<file path="src/rtl/count_1_sched.sv">
`timescale 1ns/1ps
`default_nettype none
// +--------------------------------------------------------------------------+
// | count_1_sched : round-robin frame scheduler around one shared count_1    |
// | Rev 1.0                                                                  |
// +--------------------------------------------------------------------------+

module count_1 #(
  parameter int IN_LEN  = 32,
  parameter int OUT_LEN = 6
) (
  input  logic [IN_LEN-1:0]  i_dat,
  output logic [OUT_LEN-1:0] o_cnt
);
  always_comb begin
    o_cnt = '0;
    for (int i = 0; i < IN_LEN; i++) begin
      o_cnt = o_cnt + OUT_LEN'(i_dat[i]);
    end
  end
endmodule

module count_1_sched #(
  parameter int N_REQ   = 4,
  parameter int IN_LEN  = 32,
  parameter int OUT_LEN = 6,
  parameter int ACC_LEN = 16,
  parameter int ID_LEN  = 2
) (
  input  logic                    sys_clk,
  input  logic                    in_rst_n,
  input  logic [N_REQ-1:0]        req_valid,
  input  logic [N_REQ-1:0]        req_last,
  input  logic [N_REQ*IN_LEN-1:0] req_dat,
  output logic [N_REQ-1:0]        req_ready,
  output logic                    out_valid,
  input  logic                    out_ready,
  output logic [ID_LEN-1:0]       out_id,
  output logic [ACC_LEN-1:0]      out_sum,
  output logic                    out_ovf
);
  typedef enum logic [1:0] {
    S_IDLE = 2'd0,
    S_RUN  = 2'd1,
    S_DONE = 2'd2
  } state_t;

  localparam logic [ID_LEN-1:0] c_ptr_rst = ID_LEN'(N_REQ - 1);

  state_t              r_state;
  state_t              w_state_nxt;
  logic [ID_LEN-1:0]   r_gnt;
  logic [ID_LEN-1:0]   r_ptr;
  logic [ACC_LEN-1:0]  r_acc;
  logic                r_ovf;
  logic [ID_LEN-1:0]   w_pick;
  logic                w_any;
  logic                w_accept;
  logic [IN_LEN-1:0]   w_word;
  logic [OUT_LEN-1:0]  w_cnt;
  logic [ACC_LEN:0]    w_sum;
  logic                w_sat;

  // Walk offsets from far to near so the nearest valid requester after ptr wins.
  always_comb begin
    w_any  = 1'b0;
    w_pick = r_ptr;
    for (int k = N_REQ; k >= 1; k--) begin
      if (req_valid[(int'(r_ptr) + k) % N_REQ]) begin
        w_any  = 1'b1;
        w_pick = ID_LEN'((int'(r_ptr) + k) % N_REQ);
      end
    end
  end

  assign w_word   = req_dat[r_gnt*IN_LEN +: IN_LEN];
  assign w_accept = (r_state == S_RUN) && req_valid[r_gnt];

  count_1 #(
    .IN_LEN  (IN_LEN),
    .OUT_LEN (OUT_LEN)
  ) u_count_1 (
    .i_dat (w_word),
    .o_cnt (w_cnt)
  );

  assign w_sum = {1'b0, r_acc} + (ACC_LEN+1)'(w_cnt);
  assign w_sat = w_sum[ACC_LEN];

  always_comb begin
    w_state_nxt = r_state;
    case (r_state)
      S_IDLE:  if (w_any) w_state_nxt = S_RUN;
      S_RUN:   if (w_accept && req_last[r_gnt]) w_state_nxt = S_DONE;
      S_DONE:  if (out_ready) w_state_nxt = S_IDLE;
      default: w_state_nxt = S_IDLE;
    endcase
  end

  always_ff @(posedge sys_clk or negedge in_rst_n) begin
    if (!in_rst_n) begin
      r_state <= S_IDLE;
      r_gnt   <= '0;
      r_ptr   <= c_ptr_rst;
      r_acc   <= '0;
      r_ovf   <= 1'b0;
    end else begin
      r_state <= w_state_nxt;
      case (r_state)
        S_IDLE: begin
          if (w_any) begin
            r_gnt <= w_pick;
            r_acc <= '0;
            r_ovf <= 1'b0;
          end
        end
        S_RUN: begin
          if (w_accept) begin
            r_acc <= w_sat ? {ACC_LEN{1'b1}} : w_sum[ACC_LEN-1:0];
            if (w_sat) r_ovf <= 1'b1;
          end
        end
        S_DONE: begin
          if (out_ready) r_ptr <= r_gnt;
        end
        default: ;
      endcase
    end
  end

  always_comb begin
    req_ready = '0;
    if (r_state == S_RUN) req_ready[r_gnt] = 1'b1;
  end

  assign out_valid = (r_state == S_DONE);
  assign out_id    = out_valid ? r_gnt : '0;
  assign out_sum   = out_valid ? r_acc : '0;
  assign out_ovf   = out_valid & r_ovf;

endmodule
`default_nettype wire

</file>
<file path="config.mk">
export PLATFORM = ihp-sg13g2
export DESIGN_NAME = count_1_sched
export DESIGN_NICKNAME = d
export VERILOG_FILES = /design/src/rtl/count_1_sched.sv
export SDC_FILE = /design/constraint.sdc
export NUM_CORES = 1
export LEC_CHECK = 0
export BUFFER_PORTS_ARGS = -buffer_cell sg13g2_buf_2
export CAP_MARGIN = 20
export CORE_ASPECT_RATIO = 1.2
export CORE_MARGIN = 20
export CORE_UTILIZATION = 30
export CTS_BUF_LIST = sg13g2_buf_2 sg13g2_buf_4 sg13g2_buf_8
export CTS_CLUSTER_DIAMETER = 100
export DETAILED_ROUTE_END_ITERATION = 10
export PLACE_DENSITY = 0.63
export RECOVER_POWER = 25
export REMOVE_ABC_BUFFERS = 1
export SYNTH_ARGS = -nofsm -noshare
export SYNTH_HDL_FRONTEND = slang
export SYNTH_HIERARCHICAL = 1
export SYNTH_SLANG_ARGS = --single-unit
</file>
<file path="constraint.sdc">
create_clock -name sys_clk -period 5.1 [get_ports sys_clk]
set_input_delay 0.51 -clock sys_clk [delete_from_list [all_inputs] [get_ports sys_clk]]
set_output_delay 0.51 -clock sys_clk [all_outputs]
set_load 0.05 [all_outputs]
</file>
==> impl_metrics.py, run 1 <==
metrics = {
    "route": {
        "vias": 4219,
        "drt_iter0_markers": 154,
        "postRouteAntennaNets": 0,
        "drt-vias-per-instance": 6.03,
        "drtPass1Iterations": 4,
        "drt_wl_total_um": 17700,
        "drc": 0,
        "wire_per_inst_um": 25.4,
    },
    "sta": {
        "slew_headroom_pct": 78.8,
        "hold_viol": 0,
        "finalCritPeriodShare_pct": 91.0,
        "finClkSkew_ns": 0.00647,
        "setup_viol": 0,
        "finalSetupTns_ns": 0,
        "rsz0062_at_grt": "no",
        "fin_crit_ns": 4.64,
        "max_freq_mhz": 216,
        "tightest_slew_ns": 0.532,
        "drv_fanout": 0,
        "slew_violations": 0,
        "finalWorstSetupSlack_ns": 0.461,
    },
    "clock_tree": {
        "post_cts_resized": 0,
        "cts.sinks": 23,
        "clkTransAtPathRegs_ns": 0.03,
        "cts-root-buf": "buf_8",
        "cts_made_buffers": 5,
        "cts_hold_buf": 0,
        "cts_tree": "done",
        "cts.htree.levels": 2,
        "clkLatencyLatePin_ns": 0.15,
        "clockBufferDepth": 2,
        "post-cts-setup-buffers": 0,
    },
    "critical_path": {
        "crit_required_ns": 5.10,
        "startpoint_type": "flop",
        "end_kind": "flop",
        "cp_max_fo": 8,
        "crit_arrival_ns": 4.64,
        "crit_type": "flop to flop",
    },
    "logic_synthesis": {
        "synth_warnings": 4,
        "synth_cell_types": 37,
        "synth_area_per_cell_um2": 13.6,
        "synth-main-ff-cell": "dfrbpq_1",
        "ys_seq_area_share_pct": 15.7,
        "synthCells": 527,
        "ys_ff_latch": 23,
        "netlist_area_um2": 7170,
    },
    "grt": {
        "grt-ovfl-total": 0,
        "grt_max_degree": 9,
        "grt_pass1_vias": 4265,
        "antenna_found_initial": 0,
        "grt_use_total_pct": 6.15,
        "grt_pass1_wl_um": 27500,
    },
    "floorplan": {
        "die_w_um": 181,
        "coreArea_um2": 23400,
        "nWellTaps": 0,
        "die_area_um2": 37900,
        "rows": 44,
        "die_h_um": 209,
        "start_util_pct": 30.7,
        "ios": 163,
    },
    "placed_design": {
        "port_buffers": 162,
        "gp_congestion": 0.616,
        "dp_hpwl_um": 15300,
        "dp_slack_ns": 0.477,
    },
    "layout": {
        "num-fill-cells": 1565,
        "final_nets": 840,
        "area_growth_pct": 22.1,
        "diodes": 0,
        "drive_above_1_share_pct": 25.3,
    },
    "hold_path": {
        "hold_class": "flop to flop",
    },
    "status": {
        "status": "finished clean",
    },
    "flow_run": {
        "drv_cap": 0,
    },
}
Yosys cell counts (10+ instances only):
cell type	instances	area [µm²]
and2_1	46	417
nor2_1	46	334
xnor2_1	46	668
o21ai_1	43	390
nand2_1	41	298
a21oi_1	39	354
mux4_1	34	1300
dfrbpq_1	23	1130
buf_1	18	131
inv_1	17	92.5
nand2b_1	16	145
nor3_1	16	145
nor2b_1	15	136
a221oi_1	14	203
nand3_1	13	118
xor2_1	11	160
or2_1	10	90.7
cell usage in the layout, fill, tap and decap left out, drive strengths merged:
master  netlist  final
inv          17     18
xnor2        46     46
nor3         17     17
a21oi        40     40
dfrbpq       23     23
nor2         46     46
a22oi         9      9
nor4         11     11
a21o          9      9
mux4         34     34
a221oi       14     14
and2         46     46
nand2        42     42
or3           4      4
and4          5      5
buf          24    196
nor2b        18     18
xor2         11     11
nand3        13     13
or2          10     10
and3          6      6
nand2b       16     16
o21ai        43     43
mux2         10     10
or4           5      5
nand4         8      8
worst paths after layout:
check,cells past startpoint,to,slack (ns),from
setup / recovery,23,r_acc[13],0.46,r_gnt[1]
hold / removal,2,r_ovf,0.30,r_ovf
setup reg to reg,23,r_acc[13],0.46,r_gnt[1]
hold reg to reg,2,r_ovf,0.30,r_ovf
max in group asynchronous,3,r_state[0],3.93,in_rst_n
min in group asynchronous,1,r_acc[11],0.64,in_rst_n
critical path, cell delays in order, from the launching register on:
cell and delay (ns):
dfrbpq_1 0.26, buf_1 0.35, buf_1 0.26, mux4_1 0.31
xnor2_1 0.18, xnor2_1 0.19, xnor2_1 0.17, buf_1 0.18
xnor2_1 0.19, nor2b_2 0.19, mux2_1 0.13, nand4_1 0.16
xnor2_1 0.17, o21ai_1 0.20, nand2_2 0.13, a21o_1 0.13
a221oi_1 0.34, or2_1 0.15, a21o_1 0.14, nand3_1 0.11
a21oi_2 0.16, and2_1 0.17, and4_1 0.18, nor3_1 0.04
logic make-up after synthesis:
group                     count (synthesis)  share of synthesized area [%]
and+or+nand+nor                         247                           31.4
buffers and inverters                    41                           4.35
muxes                                    44                           20.6
DFF                                      23                           15.7
AOI/OAI and AO/OA                       115                           16.4
xor gates and xnor gates                 57                           11.5
per-stage QoR:
| step | hold slack [ns] | cells | utilization (%) | instance area (µm²) |
|---|---|---|---|---|
| detailed placement | 0.293 | 694 | 36.9 | 8630 |
| global route | 0.323 | 700 | 37.4 | 8750 |
| finish | 0.297 | 700 | 37.4 | 8750 |
| CTS | 0.309 | 700 | 37.4 | 8760 |
| global placement | 0.292 | 694 | 36.9 | 8630 |
| floorplan | 0.261 | 503 | - | 6950 |
area by class of cell:
cell class | instances | area [µm²] | area share [%]
clock buffer | 5 | 118 | 1.35
clock inverter | 1 | 5.44 | 0.0622
inverter | 17 | 92.5 | 1.06
multi-input combinational | 463 | 5730 | 65.5
sequential | 23 | 1130 | 12.9
timing repair buffer | 191 | 1680 | 19.2
flip-flops by register name (all words and copies together) (netlist names):
name	count
r_acc	16
r_gnt	2
r_ovf	1
r_ptr	2
r_state	2
routing by layer:
layer   global-route usage (%)  part of all wire, %  wire (µm)
Metal3                    9.38                   42       7540
Metal4                       0                  1.6        289
Metal2                    16.0                   56       9910
Metal5                       0                    0          0
Power of run 1 is not shown: default switching activity piles up to over one toggle a cycle in this logic, so the estimate is an artifact.
==> run 2: changes to the inputs <==
--- a/config.mk
+++ b/config.mk
@@ -15,7 +15,6 @@
 export DETAILED_ROUTE_END_ITERATION = 10
 export PLACE_DENSITY = 0.63
 export RECOVER_POWER = 25
-export REMOVE_ABC_BUFFERS = 1
 export SYNTH_ARGS = -nofsm -noshare
 export SYNTH_HDL_FRONTEND = slang
 export SYNTH_HIERARCHICAL = 1
==> run 2 against run 1 <==
Hold slack worse by 0.013 ns; sequential cell count stayed put; routed wire length fell by 3.4%; maximum frequency up 0.20%; critical path depth did not move; die area unchanged; utilization rose by 0.16 points; final area rose by 0.41%; setup slack better by 0.0093 ns; first-iteration DRC count increased by 19%; sequential share of layout area shrank 0.053 points; via count is 1.3% lower; critical path type unchanged.
==> impl_metrics.py, run 2 (same netlist as run 1, synthesis figures left out) <==
metrics = {
    "status": {
        "status": "finished clean",
    },
    "hold_path": {
        "hold_class": "flop to flop",
    },
    "layout": {
        "largest-register": "r_acc",
        "final_cell_mix": "buf_2, nor2_1, and2_1, xnor2_1, o21ai_1",
        "diodes": 0,
        "final_common_cell": "buf_2",
        "final_core_util_pct": 37.6,
        "finalNonFillerCells": 704,
        "final_nets": 844,
        "drive_above_1_share_pct": 25.3,
        "area_growth_pct": 22.6,
        "largest_reg_flops": 16,
    },
    "clock_tree": {
        "clockBufferDepth": 2,
        "cts_tree": "done",
        "cts.sinks": 23,
        "cts_made_buffers": 5,
        "post_cts_resized": 0,
        "cts.htree.levels": 2,
        "cts-root-buf": "buf_8",
        "cts_hold_buf": 0,
        "clkLatencyLatePin_ns": 0.14,
        "clkTransAtPathRegs_ns": 0.03,
    },
    "route": {
        "drt-vias-per-instance": 5.92,
        "route.metal3.wl_um": 7810,
        "drt_iter0_markers": 183,
        "wire_per_inst_um": 24.4,
        "drt_wl_total_um": 17100,
        "drc": 0,
        "vias": 4165,
        "metal2_length_um": 9200,
        "drtPass1Iterations": 4,
        "highest_layer": "Metal4",
        "metal4WireLength_um": 143,
        "postRouteAntennaNets": 0,
    },
    "grt": {
        "grt-ovfl-total": 0,
        "grt_max_degree": 9,
        "antenna_found_initial": 0,
        "grt_pass1_vias": 4267,
        "grt_pass1_wl_um": 26700,
        "grt_use_total_pct": 5.90,
    },
    "logic_synthesis": {
        "syn-num-nets": 666,
    },
    "sta": {
        "setup_viol": 0,
        "finalSetupTns_ns": 0,
        "slew_violations": 0,
        "fin_crit_ns": 4.63,
        "max_freq_mhz": 216,
        "hold_viol": 0,
        "finalCritPeriodShare_pct": 90.8,
        "rsz0062_at_grt": "no",
        "tightest_slew_ns": 0.570,
        "finClkSkew_ns": 0.00149,
        "drv_fanout": 0,
        "slew_headroom_pct": 77.3,
    },
    "critical_path": {
        "r2r-end": "r_acc[5]",
        "crit_required_ns": 5.12,
        "rr_worst_depth": 23,
        "endpoint": "r_acc[5]",
        "reg2reg_slack_ns": 0.47,
        "crit_type": "flop to flop",
        "cp_max_fo": 8,
        "end_kind": "flop",
        "rr_startpoint": "r_gnt[1]",
        "startpoint_type": "flop",
        "crit_arrival_ns": 4.65,
        "cp-startpoint": "r_gnt[1]",
    },
    "floorplan": {
        "start_util_pct": 30.7,
        "die_area_um2": 37900,
        "coreArea_um2": 23400,
        "die_w_um": 181,
        "die_h_um": 209,
        "rows": 44,
        "nWellTaps": 0,
        "ios": 163,
    },
    "placed_design": {
        "port_buffers": 162,
        "dp_hpwl_um": 15000,
        "gp_congestion": 0.613,
        "dp.cells": 694,
    },
    "flow_run": {
        "drv_cap": 0,
    },
}
-- run 2: worst max-delay path, stage by stage (launching register included) --
cell and delay (ns):
dfrbpq_1 0.32, buf_4 0.23, buf_1 0.29, buf_1 0.22, buf_1 0.32, mux4_1 0.38, xnor2_1 0.14, xnor2_1 0.12
xnor2_1 0.17, nor2b_2 0.21, mux2_1 0.13, nand4_1 0.17, xnor2_1 0.17, o21ai_1 0.20, a21oi_1 0.11, a22oi_1 0.09
nand4_1 0.23, nand3_1 0.10, nand3_1 0.14, nor4_2 0.23, a21o_2 0.21, and2_1 0.16, and3_1 0.15, nor3_1 0.04
-- run 2: timing repair --
| item | 4_1_cts | 5_1_grt |
|---|---|---|
| setup buffers | 0 | 4 |
| setup endpoints to repair | 0 | 2 |
| hold endpoints to repair | 0 | 0 |
-- run 2: per-layer routing --
layer   vias to the layer above  global-route usage, %
Metal3                       32                   9.73
Metal4                        0                      0
Metal1                     2324                      -
Metal2                     1809                   14.3
Metal5                        -                      0
-- run 2: area by class of cell --
type,count,area [µm²]
clock inverter,1,5.44
inverter,17,92.5
timing repair buffer,195,1710
fill,1558,14600
multi-input combinational,463,5730
sequential,23,1130
clock buffer,5,118
-- run 2: metrics by stage --
step	hold WS, ns	area (µm²)	setup WS, ns
after detailed placement	0.285	8640	0.323
after floorplan	0.261	7170	0.623
after global placement	0.289	8640	0.331
after CTS	0.292	8760	0.300
final	0.285	8790	0.470
after global routing	0.329	8790	0.102
-- run 2: worst min path at each step --
stage          startpoint     to  slack, ns  cells past startpoint
2_1_floorplan       r_ovf  r_ovf       0.26                      2
3_3_place_gp        r_ovf  r_ovf       0.29                      2
3_5_place_dp        r_ovf  r_ovf       0.29                      2
4_1_cts             r_ovf  r_ovf       0.29                      2
5_1_grt             r_ovf  r_ovf       0.33                      2
6_report            r_ovf  r_ovf       0.28                      2
Power of run 2 is left out for the same reason.
